`src/rtl/nn_pkg.sv`:
```
// Shared dimensions, widths and state type for the MLP layer scheduler.
package nn_pkg;

   localparam int NN_IN    = 784;
   localparam int NN_HID   = 64;
   localparam int NN_OUT   = 10;
   localparam int NN_ACC_W = 32;

   localparam int NN_W_AW = $clog2(NN_IN * NN_HID + NN_HID * NN_OUT);
   localparam int NN_B_AW = $clog2(NN_HID + NN_OUT);
   localparam int NN_A_AW = $clog2(NN_IN);
   localparam int NN_H_AW = $clog2(NN_HID);

   localparam int NN_W_BASE_OUT = NN_IN * NN_HID;
   localparam int NN_B_BASE_OUT = NN_HID;

   typedef enum logic [2:0] {
      S_IDLE,
      S_ACC,
      S_DRAIN,
      S_BIAS,
      S_WB,
      S_DONE
   } nn_sched_state_t;

   // address width that stays legal for tiny test configurations
   function automatic int nn_w(input int n);
      return (n <= 2) ? 1 : $clog2(n);
   endfunction

   function automatic int nn_max(input int a, input int b);
      return (a > b) ? a : b;
   endfunction

endpackage

```
`src/rtl/nn_argmax.sv`:
```
// Running argmax over the output-layer post-bias results.
module nn_argmax
   import nn_pkg::*;
#(
   parameter int ACC_WIDTH = NN_ACC_W
) (
   input  logic                        i_clk,
   input  logic                        i_rst,
   input  logic                        i_en,
   input  logic                        i_first,
   input  logic signed [ACC_WIDTH-1:0] i_val,
   input  logic [3:0]                  i_idx,
   output logic [3:0]                  o_class_idx
);

   logic signed [ACC_WIDTH-1:0] r_best;
   logic [3:0]                  r_idx;

   // strict greater-than keeps the lower index on ties
   always_ff @(posedge i_clk) begin
      if (i_rst) begin
         r_best <= '0;
         r_idx  <= '0;
      end else if (i_en && (i_first || i_val > r_best)) begin
         r_best <= i_val;
         r_idx  <= i_idx;
      end
   end

   assign o_class_idx = r_idx;

endmodule

```
`src/rtl/nn_layer_scheduler.sv`:
```
// Neuron-by-neuron sequencer for the shared MAC/bias/ReLU datapath,
// walking the hidden layer then the output layer with argmax tracking.
module nn_layer_scheduler
   import nn_pkg::*;
#(
   parameter int INPUT_NEURONS  = NN_IN,
   parameter int HIDDEN_NEURONS = NN_HID,
   parameter int OUTPUT_NEURONS = NN_OUT,
   parameter int ACC_WIDTH      = NN_ACC_W,
   localparam int WW = nn_w(INPUT_NEURONS * HIDDEN_NEURONS
                            + HIDDEN_NEURONS * OUTPUT_NEURONS),
   localparam int BW = nn_w(HIDDEN_NEURONS + OUTPUT_NEURONS),
   localparam int AW = nn_w(INPUT_NEURONS),
   localparam int HW = nn_w(HIDDEN_NEURONS)
) (
   input  logic                        i_clk,
   input  logic                        i_rst,
   input  logic                        i_start,
   input  logic signed [ACC_WIDTH-1:0] i_acc_in,
   output logic [WW-1:0]               o_w_addr,
   output logic [BW-1:0]               o_b_addr,
   output logic [AW-1:0]               o_act_rd_addr,
   output logic                        o_act_rd_sel,
   output logic [HW-1:0]               o_act_wr_addr,
   output logic                        o_act_wr_en,
   output logic                        o_mac_clr,
   output logic                        o_mac_en,
   output logic                        o_bias_en,
   output logic                        o_relu_en,
   output logic                        o_busy,
   output logic                        o_done,
   output logic [3:0]                  o_class_idx,
   output logic                        o_class_valid
);

   localparam int NW = nn_max(HW, nn_w(OUTPUT_NEURONS));
   localparam int IW = nn_max(AW, HW);

   nn_sched_state_t r_state;
   logic            r_layer;
   logic [NW-1:0]   r_neuron;
   logic [IW-1:0]   r_input;
   logic [WW-1:0]   r_w_addr;
   logic [BW-1:0]   r_b_addr;
   logic            r_mac_clr;
   logic            r_mac_en;
   logic            r_bias_en;
   logic            r_act_wr_en;
   logic            r_relu_en;
   logic            r_busy;
   logic            r_done;
   logic            r_class_valid;

   logic [IW-1:0]   w_last_in;
   logic [NW-1:0]   w_last_n;
   logic            w_sample;

   assign w_last_in = r_layer ? IW'(HIDDEN_NEURONS - 1)
                              : IW'(INPUT_NEURONS - 1);
   assign w_last_n  = r_layer ? NW'(OUTPUT_NEURONS - 1)
                              : NW'(HIDDEN_NEURONS - 1);
   assign w_sample  = (r_state == S_WB) && r_layer;

   always_ff @(posedge i_clk) begin
      if (i_rst) begin
         r_state       <= S_IDLE;
         r_layer       <= 1'b0;
         r_neuron      <= '0;
         r_input       <= '0;
         r_w_addr      <= '0;
         r_b_addr      <= '0;
         r_mac_clr     <= 1'b0;
         r_mac_en      <= 1'b0;
         r_bias_en     <= 1'b0;
         r_act_wr_en   <= 1'b0;
         r_relu_en     <= 1'b0;
         r_busy        <= 1'b0;
         r_done        <= 1'b0;
         r_class_valid <= 1'b0;
      end else begin
         r_mac_clr   <= 1'b0;
         r_bias_en   <= 1'b0;
         r_act_wr_en <= 1'b0;
         r_relu_en   <= 1'b0;
         // MAC data returns one cycle after each address issue
         r_mac_en    <= (r_state == S_ACC);
         unique case (r_state)
            S_IDLE, S_DONE: begin
               // done waits one cycle so class_idx has settled
               if (r_state == S_DONE) begin
                  r_done        <= 1'b1;
                  r_class_valid <= 1'b1;
               end
               if (i_start) begin
                  r_state       <= S_ACC;
                  r_layer       <= 1'b0;
                  r_neuron      <= '0;
                  r_input       <= '0;
                  r_w_addr      <= '0;
                  r_mac_clr     <= 1'b1;
                  r_busy        <= 1'b1;
                  r_done        <= 1'b0;
                  r_class_valid <= 1'b0;
               end
            end
            S_ACC: begin
               if (r_input == w_last_in) begin
                  r_state <= S_DRAIN;
               end else begin
                  r_input  <= r_input + 1'b1;
                  r_w_addr <= r_w_addr + 1'b1;
               end
            end
            S_DRAIN: begin
               r_state   <= S_BIAS;
               r_bias_en <= 1'b1;
               r_b_addr  <= r_layer ? BW'(HIDDEN_NEURONS) + BW'(r_neuron)
                                    : BW'(r_neuron);
            end
            S_BIAS: begin
               r_state     <= S_WB;
               r_act_wr_en <= ~r_layer;
               r_relu_en   <= ~r_layer;
            end
            S_WB: begin
               if (r_layer && r_neuron == w_last_n) begin
                  r_state <= S_DONE;
                  r_busy  <= 1'b0;
               end else begin
                  // weights of consecutive neurons and layers are contiguous
                  r_state   <= S_ACC;
                  r_input   <= '0;
                  r_w_addr  <= r_w_addr + 1'b1;
                  r_mac_clr <= 1'b1;
                  if (r_neuron == w_last_n) begin
                     r_layer  <= 1'b1;
                     r_neuron <= '0;
                  end else begin
                     r_neuron <= r_neuron + 1'b1;
                  end
               end
            end
         endcase
      end
   end

   nn_argmax #(
      .ACC_WIDTH(ACC_WIDTH)
   ) u_argmax (
      .i_clk      (i_clk),
      .i_rst      (i_rst),
      .i_en       (w_sample),
      .i_first    (r_neuron == '0),
      .i_val      (i_acc_in),
      .i_idx      (4'(r_neuron)),
      .o_class_idx(o_class_idx)
   );

   assign o_w_addr      = r_w_addr;
   assign o_b_addr      = r_b_addr;
   assign o_act_rd_addr = r_input[AW-1:0];
   assign o_act_rd_sel  = r_layer;
   assign o_act_wr_addr = r_neuron[HW-1:0];
   assign o_act_wr_en   = r_act_wr_en;
   assign o_mac_clr     = r_mac_clr;
   assign o_mac_en      = r_mac_en;
   assign o_bias_en     = r_bias_en;
   assign o_relu_en     = r_relu_en;
   assign o_busy        = r_busy;
   assign o_done        = r_done;
   assign o_class_valid = r_class_valid;

endmodule

```
`config.mk`:
```
export PLATFORM = asap7
export DESIGN_NAME = nn_layer_scheduler
export DESIGN_NICKNAME = d
export VERILOG_FILES = /design/src/rtl/nn_pkg.sv /design/src/rtl/nn_argmax.sv /design/src/rtl/nn_layer_scheduler.sv
export SDC_FILE = /design/constraint.sdc
export NUM_CORES = 1
export LEC_CHECK = 0
export BUFFER_PORTS_ARGS = -buffer_cell BUFx3_ASAP7_75t_R
export CORE_ASPECT_RATIO = 0.7
export CORE_UTILIZATION = 64
export CORNER = TC
export CTS_BUF_LIST = BUFx8_ASAP7_75t_R
export DETAILED_ROUTE_END_ITERATION = 16
export PLACE_DENSITY = 0.9
export SETUP_SLACK_MARGIN = 10.0
export SYNTH_ARGS = -nofsm -noshare
export SYNTH_HDL_FRONTEND = slang
export SYNTH_SLANG_ARGS = --single-unit
```
`constraint.sdc`:
```
# times in ps, capacitances in fF
create_clock -name i_clk -period 753 [get_ports i_clk]
set_input_delay 188.25 -clock i_clk [delete_from_list [all_inputs] [get_ports i_clk]]
set_output_delay 188.25 -clock i_clk [all_outputs]
set_load 2 [all_outputs]
```
## Yosys cells after proc, flatten, opt, wreduce, memory -nomap -nowiden

Cells that the tools add are included.

| storage, ports and cells | value |
|---|---|
| register bits | 85 |
| logic and storage cells | 83 |
| input port bits | 35 |
| output and inout bits | 52 |

| operators by class | value |
|---|---|
| bitwise logic cells | 2 |
| order comparisons | 1 |
| multiplexer cells | 32 |
| reductions and logical operators | 17 |
| equality and inequality tests | 13 |
| add/sub/neg operators | 4 |

Operators with widths:

| cell | count |
|---|---|
| 2-to-1 mux 16 bit | 3 |
| case mux 16 bit (3 select lines) | 1 |
| 2-to-1 mux 10 bit | 4 |
| > comparator 32 bit | 1 |
| case mux 10 bit (3 select lines) | 1 |
| 2-to-1 mux 6 bit | 4 |
| adder 16 x 1 -> 16 bit (second input constant) | 1 |
| case mux 3 bit (5 select lines) | 1 |
| case mux 6 bit (2 select lines) | 1 |
| adder 10 x 1 -> 10 bit (second input constant) | 1 |
| equality test 10 bit | 1 |
| 2-to-1 mux 1 bit | 10 |
| 2-to-1 mux 3 bit | 3 |
| AND reduction 4 bit | 2 |
| adder 7 x 6 -> 7 bit (first input constant) | 1 |
| 2-to-1 mux 7 bit | 1 |
| adder 6 x 1 -> 6 bit (second input constant) | 1 |
| equality test 3 x 2 -> 1 bit (second input constant) | 2 |
| equality test 3 bit (second input constant) | 2 |
| equality test 6 bit | 1 |
| zero test 6 bit | 1 |
| != test 2 x 1 -> 1 bit (second input constant) | 3 |
| != test 2 bit (second input constant) | 3 |
| case mux 1 bit (2 select lines) | 3 |
| other kinds (10) | 17 |

## Depth between registers and ports, before layout

Gate-level depths: netlist of the first run.

| depth | value |
|---|---|
| word-level depth | 5 |
| mapped depth | 10 |
| gate-level depth less buffers | 7 |

## Hierarchy

Synthesis of the first run repeated with hierarchy kept, for this count alone.

| unflattened totals | value |
|---|---|
| cell total of the unflattened synthesis | 599 |
| area total of the unflattened synthesis | 77.347 µm² |

By module, submodules not included:

| module | times used | area an instance (µm²) | cells each | seq. area each (µm²) |
|---|---|---|---|---|
| nn_layer_scheduler | 1 | 41.830 | 342 | 14.288 |
| nn_argmax | 1 | 35.517 | 257 | 10.498 |

## Worst setup path before layout of the first run

Ideal clock, no wire load.

| timing | value |
|---|---|
| path type | input -> register |
| start | input port i_acc_in[11] |
| end | register u_argmax.r_idx[3] (netlist: u_argmax.o_class_idx[3]) |
| cell stages on the path | 9 |
| required time | 735.9 ps |
| setup time | 17.1 ps |
| buffers on the path | 2 |
| arrival | 453.5 ps |
| path slack | 282.4 ps |
| cells stage by stage | XNOR2x2 OR4x1 OR4x1 OA31x2 OA211x2 BUFx6f NAND2x2 BUFx6f AO21x2 |

| on the way | value |
|---|---|
| word-level cells in the longest chain between the ends | 3 |

RTL lines:

| item | RTL line | text |
|---|---|---|
| from (decl) | nn_layer_scheduler.sv:19 | `input logic signed [ACC_WIDTH-1:0] i_acc_in,` |
| > comparator 32 bit | nn_argmax.sv:24 | `end else if (i_en && (i_first \|\| i_val > r_best)) begin` |
| logical OR 1 bit | nn_argmax.sv:24 |  |
| logical AND 1 bit | nn_argmax.sv:24 |  |
| to (signal assigned) | nn_argmax.sv:26 | `r_idx <= i_idx;` |
| to (decl) | nn_argmax.sv:17 | `logic [3:0] r_idx;` |

No other way between the ends.
A chain may end at the register's enable or synchronous reset.

## Final worst setup path of the first run

| timing | value |
|---|---|
| start | input port i_acc_in[9] |
| end | register u_argmax.r_best[12] |

| on the way | value |
|---|---|
| word-level cells in the longest chain between the ends | 3 |

RTL lines:

| item | RTL line | text |
|---|---|---|
| > comparator 32 bit | nn_argmax.sv:24 |  |
| logical OR 1 bit | nn_argmax.sv:24 |  |
| logical AND 1 bit | nn_argmax.sv:24 |  |
| to (signal assigned) | nn_argmax.sv:25 | `r_best <= i_val;` |
| to (decl) | nn_argmax.sv:16 | `logic signed [ACC_WIDTH-1:0] r_best;` |

No other way between the ends.

==> results of run 1 <==
## critical path, delay by kind of cell
kind,cells,cell delay [ps]
AND/OR/NAND/NOR,3,202
AO/OA/AOI/OAI,3,144
buffers and inverters,1,20
XOR/XNOR,1,21
## layout make-up
type | count | area, sq um
clock buffers | 10 | 1.75
clock inverters | 6 | 0.365
fillers | 553 | 28.4
well taps | 64 | 1.87
flip-flops and latches | 85 | 24.8
multi-input cells | 374 | 40.3
repair buffers | 88 | 7.70
inverters | 58 | 2.54
## registers in the layout, indices dropped and copies added (netlist names), 3 cells and up
signal,cells
o_act_wr_addr,6
u_argmax.r_best,32
o_b_addr,7
o_act_rd_addr,10
u_argmax.o_class_idx,4
r_state,3
o_w_addr,16
## cell families after synthesis
group / after synthesis
buf+inv: 92
xor+xnor: 45
fa+ha+maj: 4
flops: 85
simple gates: 211
compound gates: 114
## through the flow
step	hold WS, ps	worst slack, ps	cell area, sq um	std cells
6_report	70.3	208	79.3	685
4_1_cts	70.8	219	79.3	685
3_3_place_gp	69.4	162	77.2	669
2_1_floorplan	67.0	282	70.5	551
5_1_grt	74.6	206	79.3	685
3_5_place_dp	71.5	158	77.2	669
## layout by cell type, fill, tap and decap left out, drive strengths merged, types with 10 or more instances in the layout
cell / count
BUF: 98
DFFHQN: 85
INV: 64
NOR2: 52
AO21: 49
AND4: 41
XNOR2: 31
AND2: 25
OA211: 23
AND3: 20
OR4: 17
NAND2: 16
OR2: 15
XOR2: 14
OAI21: 12
OR3: 11
OA21: 10
## synthesized netlist by cell type, drive strengths merged, types with 2 or more instances
library cell	count	area, sq um
AO21	49	4.72
AO22	7	0.919
AO221	2	0.292
OR2	15	1.31
BUF	34	2.86
AND3	20	1.75
NAND2	16	1.46
INV	58	2.54
AOI211	2	0.350
OR5	6	0.700
MAJ	4	0.525
NOR2	52	4.55
DFFHQN	85	24.8
AND5	7	0.816
AOI21	2	0.233
OAI21	12	1.40
OA22	3	0.437
XOR2	14	2.25
XNOR2	31	5.07
AND2	25	2.19
OR4	17	1.74
OA211	23	2.68
OA21	10	1.02
AND4	41	4.18
OR3	11	0.962
## worst max path at each step
stage	endpoint	start	slack [ps]
after global placement	u_argmax.r_best[7]	i_acc_in[9]	162
after floorplan	u_argmax.o_class_idx[3]	i_acc_in[11]	282
after CTS	u_argmax.r_best[12]	i_acc_in[9]	219
after detailed placement	u_argmax.r_best[12]	i_acc_in[9]	158
after global routing	u_argmax.r_best[12]	i_acc_in[9]	206
final	u_argmax.r_best[12]	i_acc_in[9]	208
## report_power, final
group | switching (uW) | leakage (uW) | total (uW) | internal (uW)
sequential | 1.94 | 0.0186 | 139 | 137
clock | 46.8 | 0.00272 | 94.3 | 47.4
combinational | 18.2 | 0.0574 | 35.9 | 17.7
total | 67.0 | 0.0788 | 270 | 202
## layer usage
| metal | track usage [%] | wire length (um) |
|---|---|---|
| M2 | 25.6 | 528 |
| M3 | 19.6 | 603 |
| M4 | 3.03 | 147 |
| M5 | 2.90 | 48 |
| M6 | 0 | 0 |
| M7 | 0 | 0 |
==> impl_metrics.toml, run 1 <==
[setup_path]
reg2reg_setup_slack_ps = 282
slowest_stage = "NAND2x2"
rr_endpoint = "u_argmax.r_best[12]"
critPathKind = "input port to register"
worstPathRequired_ps = 794
worst_setup_path_start_kind = "input port"
crit_chain = "BUFx3 -> XNOR2x1 -> OR5x1 -> OR4x1 -> OA31x2 -> OA211x2 -> NAND2x2 -> AO21x2"
worst_setup_path_end_kind = "register"
worstPathMaxFanout = 37
reg2reg_from = "u_argmax.r_best[10]"
critPathMaxStageDelay_ps = 100
rr_worst_depth = 7
arrival_ps = 586

[timing]
final.setup_skew_ps = 3.59
fmax_mhz = 1830
fin_crit_ps = 545
drv_slew = 0
finalHoldViolCount = 0
slew_headroom_pct = 50.4
setup_tns_ps = 0
setup_viol = 0
rsz0062_at_grt = "false"
tightestPinTransition_ps = 159
fin_crit_sh_pct = 72.4

[yosys]
yosys_most_used_dff = "DFFHQNx1"
synth-xor-area-share_pct = 10.4
synth_cells = 551
synth-simple-area-share_pct = 28.1
ys_ff_latch = 85
async_flop_share_pct = 0
synth_comb_area_leader = "simple AND/OR/NAND/NOR gates"
yosysSeqAreaShare_pct = 35.1
synthDistinctLibCells = 35
synthAdderAreaFrac_pct = 0.744
syn-cell-area_sq_um = 70.5
syn_nets = 586
ys_warn_count = 1
synth_compound_area_share_pct = 18.0
avgSynthCellArea_sq_um = 0.128

[global_route]
grt_usage_pct = 10.5
overflow = 0
first_global_vias = 4819
grt_max_degree = 43
grt_pass1_wl_um = 2160

[job]
cap_violations = 0

[final_layout]
layout-drive-gt1-share_pct = 40.6
area_growth_pct = 12.5
fin_nets = 651
final_util_pct = 73.6
n_antenna_cell = 0

[cts]
numCtsBuffers = 9
clk_latency_ps = 54
cts_hold_buf = 0
cts_setup_buffers = 0
cts_max_level = 3
clk_path_buf_depth = 2
cts.sinks = 85
root_buffer = "BUFx8"
cts_tree = "built"
post_cts_resized = 0
clk_pin_slew_ps = 17

[power_and_ir_drop]
ir_drop_mv = 1.17
power.density_nw_per_um2 = 3400
p_total_uw = 270
p_leak_uw = 0.0788

[placement]
place_congestion = 0.574
dp_hpwl_um = 973
port_buffers = 86

[min_path]
holdPathStages = 2
min_path_type = "register to register"
min_from = "o_w_addr[13]"
whs_endpoint = "o_w_addr[13]"

[route]
viasPerCell = 7.57
wl_um = 1330
drt-initial-drc-count = 108
final_antenna_net_count = 0
dr.pass1.iters = 4
num_vias = 5183
wire_per_inst_um = 1.94
drc_errors = 0

[floorplan]
core_sq_um = 108
start_util_pct = 65.4
dieWidth_um = 14.5
ios = 87
placementRows = 32
die-area_sq_um = 157
die_h_um = 10.8

[outcome]
status = "complete, no violations"
Note: power is estimated with default switching activity, not from simulation.
==> inputs of run 2 (changes only) <==
--- a/config.mk
+++ b/config.mk
@@ -7,11 +7,11 @@
 export LEC_CHECK = 0
 export BUFFER_PORTS_ARGS = -buffer_cell BUFx3_ASAP7_75t_R
 export CORE_ASPECT_RATIO = 0.7
-export CORE_UTILIZATION = 64
+export CORE_UTILIZATION = 59
 export CORNER = TC
 export CTS_BUF_LIST = BUFx8_ASAP7_75t_R
 export DETAILED_ROUTE_END_ITERATION = 16
-export PLACE_DENSITY = 0.9
+export PLACE_DENSITY = 0.84
 export SETUP_SLACK_MARGIN = 10.0
 export SYNTH_ARGS = -nofsm -noshare
 export SYNTH_HDL_FRONTEND = slang
==> constraint.sdc (replaced) <==
# times in ps, capacitances in fF
create_clock -name i_clk -period 530 [get_ports i_clk]
set_input_delay 132.5 -clock i_clk [delete_from_list [all_inputs] [get_ports i_clk]]
set_output_delay 132.5 -clock i_clk [all_outputs]
set_load 2 [all_outputs]
==> run 2 against run 1 <==
Count of clock-buffer cells in the layout unchanged. Worst setup slack worse by 88 ps. Combinational power up 43%. First-iteration DRC count up 2.8%. Highest routed layer unchanged. Global-route usage down 0.64 points. Flip-flop and latch count unchanged. Register-to-register slack worse by 140 ps. Hold slack better by 0.40 ps. Cell area up 0.53%. Via count up 0.89%. Die area up 7.1%.
==> impl_metrics.toml, run 2 (same netlist as run 1, synthesis figures left out) <==
[outcome]
status = "complete, no violations"

[floorplan]
start_util_pct = 60.8
ios = 87
die_h_um = 11.1
core_sq_um = 116
die-area_sq_um = 168
dieWidth_um = 15.1
placementRows = 33

[cts]
cts.sinks = 85
clk_latency_ps = 56
cts_setup_buffers = 0
root_buffer = "BUFx8"
cts_hold_buf = 0
cts_tree = "built"
cts_max_level = 3
clk_path_buf_depth = 2
clk_pin_slew_ps = 17
numCtsBuffers = 9
post_cts_resized = 0

[timing]
setup_tns_ps = 0
drv_slew = 0
fin_crit_sh_pct = 77.3
rsz0062_at_grt = "false"
setup_viol = 0
slew_headroom_pct = 51.4
fin_ws_ps = 120
fin_crit_ps = 410
tightestPinTransition_ps = 155
fmax_mhz = 2440
final.setup_skew_ps = 4.48
finalHoldViolCount = 0

[final_layout]
layout_commonest_cell = "BUFx3"
final_cell_mix = "BUFx3, DFFHQNx1, INVx1, NOR2x1, AND4x1"
final_util_pct = 68.8
largest_register = "u_argmax.r_best"
largest_reg_flops = 32
fin_nets = 654
layout-drive-gt1-share_pct = 41.0
n_antenna_cell = 0
final_area_sq_um = 79.8
area_growth_pct = 13.1

[setup_path]
worst_setup_path_start_kind = "input port"
worstPathMaxFanout = 36
worstPathRequired_ps = 571
critPathKind = "input port to register"
worst_setup_path_end_kind = "register"
arrival_ps = 451

[min_path]
min_path_type = "register to register"

[placement]
port_buffers = 86
place_congestion = 0.574
place_area_sq_um = 77.6
place_ws_ps = 70.7
dp_hpwl_um = 986

[power_and_ir_drop]
power.density_nw_per_um2 = 4870
ir_drop_mv = 1.90
p_leak_uw = 0.0794

[job]
cap_violations = 0

[global_route]
grt_usage_pct = 9.86
first_global_vias = 4822
grt_pass1_wl_um = 2190
gr-usage-m2_pct = 23.9
overflow = 0
grt_max_degree = 39
m3_usage_pct = 18.0
use_m4_pct = 3.24
grt.busiest_layer = "M2"

[route]
final_antenna_net_count = 0
wl_um = 1350
viasPerCell = 7.58
drt-initial-drc-count = 111
wire_per_inst_um = 1.96
dr.pass1.iters = 4
drc_errors = 0
num_vias = 5229
## run 2: metrics by stage
step / hold WS, ps / cells / total power, uW
floorplan: 67.0 / 551 / 240
global placement: 69.6 / 674 / 255
detailed placement: 71.2 / 674 / 256
CTS: 71.2 / 690 / 389
global route: 74.5 / 690 / 398
finish: 70.7 / 690 / 389
## run 2: critical path, cell delays in order
cell and delay (ps):
BUFx3 17, XNOR2x2 35, OR5x1 50, OR4x1 41
OA31x2 25, OA211x2 37, NAND2x2 62, AO21x2 37
## run 2: cell type report
cell class | instances | area [sq um]
Tap cell | 66 | 1.92
Multi-Input combinational cell | 374 | 40.3
Fill cell | 620 | 36.2
Clock inverter | 6 | 0.467
Clock buffer | 10 | 1.75
Inverter | 58 | 2.54
Sequential cell | 85 | 24.8
Timing Repair Buffer | 91 | 7.96
## run 2: worst paths after layout
path / start / end / slack [ps] / cells past startpoint
setup / recovery: i_acc_in[30] / u_argmax.r_best[20] / 120 / 8
hold / removal: o_w_addr[3] / o_w_addr[3] / 71 / 2
setup reg to reg: u_argmax.r_best[30] / u_argmax.r_best[29] / 140 / 7
hold reg to reg: o_w_addr[3] / o_w_addr[3] / 71 / 2
## run 2: power breakdown
group	switching (uW)	total, uW	leakage [uW]	internal, uW
clock	70.6	139	0.00290	68.8
sequential	2.74	198	0.0186	195
combinational	26.1	51.5	0.0578	25.4
## run 2: metal layers
layer,share of wire (%),wire length (um),vias up
M1,-,-,2037
M2,41,555,2777
M3,45,603,351
M4,11,142,64
M5,3.7,50,0
M6,0,0,0
M7,0,0,-
==> inputs of run 3 (changes only) <==
--- a/config.mk
+++ b/config.mk
@@ -7,11 +7,11 @@
 export LEC_CHECK = 0
 export BUFFER_PORTS_ARGS = -buffer_cell BUFx3_ASAP7_75t_R
 export CORE_ASPECT_RATIO = 0.7
-export CORE_UTILIZATION = 59
+export CORE_UTILIZATION = 53
 export CORNER = TC
 export CTS_BUF_LIST = BUFx8_ASAP7_75t_R
 export DETAILED_ROUTE_END_ITERATION = 16
-export PLACE_DENSITY = 0.84
+export PLACE_DENSITY = 0.8
 export SETUP_SLACK_MARGIN = 10.0
 export SYNTH_ARGS = -nofsm -noshare
 export SYNTH_HDL_FRONTEND = slang
==> constraint.sdc (replaced) <==
# times in ps, capacitances in fF
create_clock -name i_clk -period 359 [get_ports i_clk]
set_input_delay 89.75 -clock i_clk [delete_from_list [all_inputs] [get_ports i_clk]]
set_output_delay 89.75 -clock i_clk [all_outputs]
set_load 2 [all_outputs]
==> run 3 against run 2 <==
Clock power increased by 48%. Sequential share of layout area decreased by 2.4 points. Cell area increased by 8.3%. Critical path type is now register to register. Flip-flop and latch count unchanged.
==> impl_metrics.toml, run 3 (same netlist as run 1, synthesis figures left out) <==
[outcome]
status = "complete, no violations"

[final_layout]
fin_nets = 720
largest_reg_flops = 32
layout-drive-gt1-share_pct = 47.2
area_growth_pct = 22.5
final_util_pct = 66.6
final_cells = 760
largest_register = "u_argmax.r_best"
layout_commonest_cell = "BUFx3"
final_area_sq_um = 86.4
final_cell_mix = "BUFx3, DFFHQNx1, INVx1, NOR2x1, AND4x1"
n_antenna_cell = 0

[cts]
cts.sinks = 85
clk_pin_slew_ps = 17
clk_latency_ps = 55
cts_hold_buf = 0
numCtsBuffers = 9
clk_path_buf_depth = 2
root_buffer = "BUFx8"
cts_tree = "built"
cts_max_level = 3

[setup_path]
worst_setup_path_end_kind = "register"
reg2reg_from = "u_argmax.r_best[29]"
arrival_ps = 392
rr_endpoint = "u_argmax.r_best[6]"
rr_worst_depth = 8
worstPathRequired_ps = 402
worstPathMaxFanout = 13
reg2reg_setup_slack_ps = 10
critPathKind = "register to register"
worst_setup_path_start_kind = "register"

[floorplan]
dieWidth_um = 15.8
placementRows = 35
ios = 87
core_sq_um = 130
die-area_sq_um = 184
start_util_pct = 54.4
die_h_um = 11.7

[timing]
slew_headroom_pct = 58.9
drv_slew = 0
setup_tns_ps = 0
setup_viol = 0
final.setup_skew_ps = 3.51
rsz0062_at_grt = "true"
fin_crit_sh_pct = 97.2
finalHoldViolCount = 0
fin_crit_ps = 349
fin_ws_ps = 9.98
tightestPinTransition_ps = 132
fmax_mhz = 2870

[power_and_ir_drop]
seqPwrFrac_pct = 49.9
pwr-share-clk_pct = 35.3
p_leak_uw = 0.0922
sw_frac_of_total_pct = 25.6
ir_drop_mv = 2.95
p_int_uw = 434
p_sw_uw = 149
power.density_nw_per_um2 = 6760
p_comb_share_pct = 14.8

[global_route]
grt_usage_pct = 9.90
grt_max_degree = 34
grt_pass1_wl_um = 2390
overflow = 0
first_global_vias = 5114

[route]
dr.max_layer_used = "M5"
drt-m2-wl_um = 607
drc_errors = 0
wl_um = 1500
num_vias = 5590
final_antenna_net_count = 0
wl_m3_um = 678
wire_per_inst_um = 1.98
dr.pass1.iters = 3
drt-initial-drc-count = 144
wl_m4_um = 158
viasPerCell = 7.36

[placement]
place_area_sq_um = 83.7
place_ws_ps = -33.7
port_buffers = 86
place_congestion = 0.566
dp_hpwl_um = 1130
place_inst = 741

[min_path]
whs_endpoint = "o_act_wr_addr[0]"
min_from = "i_rst"
holdPathStages = 2
min_path_type = "input port to register"

[job]
cap_violations = 0
-- run 3: changes by cell type in the layout (fill, tap and decap cells not counted), moves of 2 or more --
| cell | previous run | this run |
|---|---|---|
| BUFx6f | 0 | 9 |
| INVx2 | 2 | 0 |
| OR4x2 | 0 | 2 |
| BUFx3 | 91 | 147 |
| INVx3 | 0 | 3 |
| OR4x1 | 17 | 15 |
-- run 3: final cells by class --
| class | count | area, sq um |
|---|---|---|
| timing repair buffer | 157 | 14.3 |
| multi-input combinational | 374 | 40.5 |
| clock inverter | 6 | 0.467 |
| tap | 70 | 2.04 |
| fill | 660 | 43.2 |
| clock buffer | 10 | 1.75 |
| inverter | 58 | 2.54 |
| sequential | 85 | 24.8 |
-- run 3: worst max-delay path by stage --
stage                        startpoint                       to  slack [ps]  cells after the start
global route        u_argmax.r_best[12]      u_argmax.r_best[10]           3                      8
finish              u_argmax.r_best[29]       u_argmax.r_best[6]          10                      8
CTS                 u_argmax.r_best[12]      u_argmax.r_best[14]          11                      8
floorplan                  i_acc_in[30]  u_argmax.o_class_idx[3]         -10                      9
global placement           i_acc_in[30]       u_argmax.r_best[6]         -32                      9
detailed placement         i_acc_in[12]      u_argmax.r_best[28]         -34                      9
-- run 3: metrics by stage --
stage / hold slack, ps / power, uW
detailed placement: 70.8 / 387
floorplan: 67.0 / 354
finish: 58.9 / 584
global route: 56.9 / 598
CTS: 57.1 / 585
global placement: 69.6 / 386
-- run 3: power by group through the flow --
stage | Combinational, uW | Sequential (uW) | Clock, uW
6_report | 86.4 | 291 | 206
5_1_grt | 89.7 | 291 | 217
4_1_cts | 85.9 | 292 | 208
3_5_place_dp | 85.3 | 301 | 0
3_3_place_gp | 84.5 | 301 | 0
2_1_floorplan | 53.4 | 301 | 0
-- run 3: repair_timing --
action / CTS / global route
pin swaps: 0 / 2
setup buffers: 0 / 3
gates resized for setup: 3 / 2
cloned: 0 / 0
endpoints found under the setup margin: 14 / 37
-- run 3: metal layers --
metal	GRT usage, %	up-vias
M7	0	-
M6	0	0
M5	2.86	0
M4	2.74	66
M3	18.0	370
M2	25.0	2985
M1	-	2169
-- run 3: critical path, cell delays in order (launching register included) --
cell	delay [ps]
DFFHQNx1	63
AND2x2	30
OR5x1	55
OR4x1	45
OA31x2	25
OA211x2	42
NAND2x2	24
BUFx6f	25
AO21x2	23
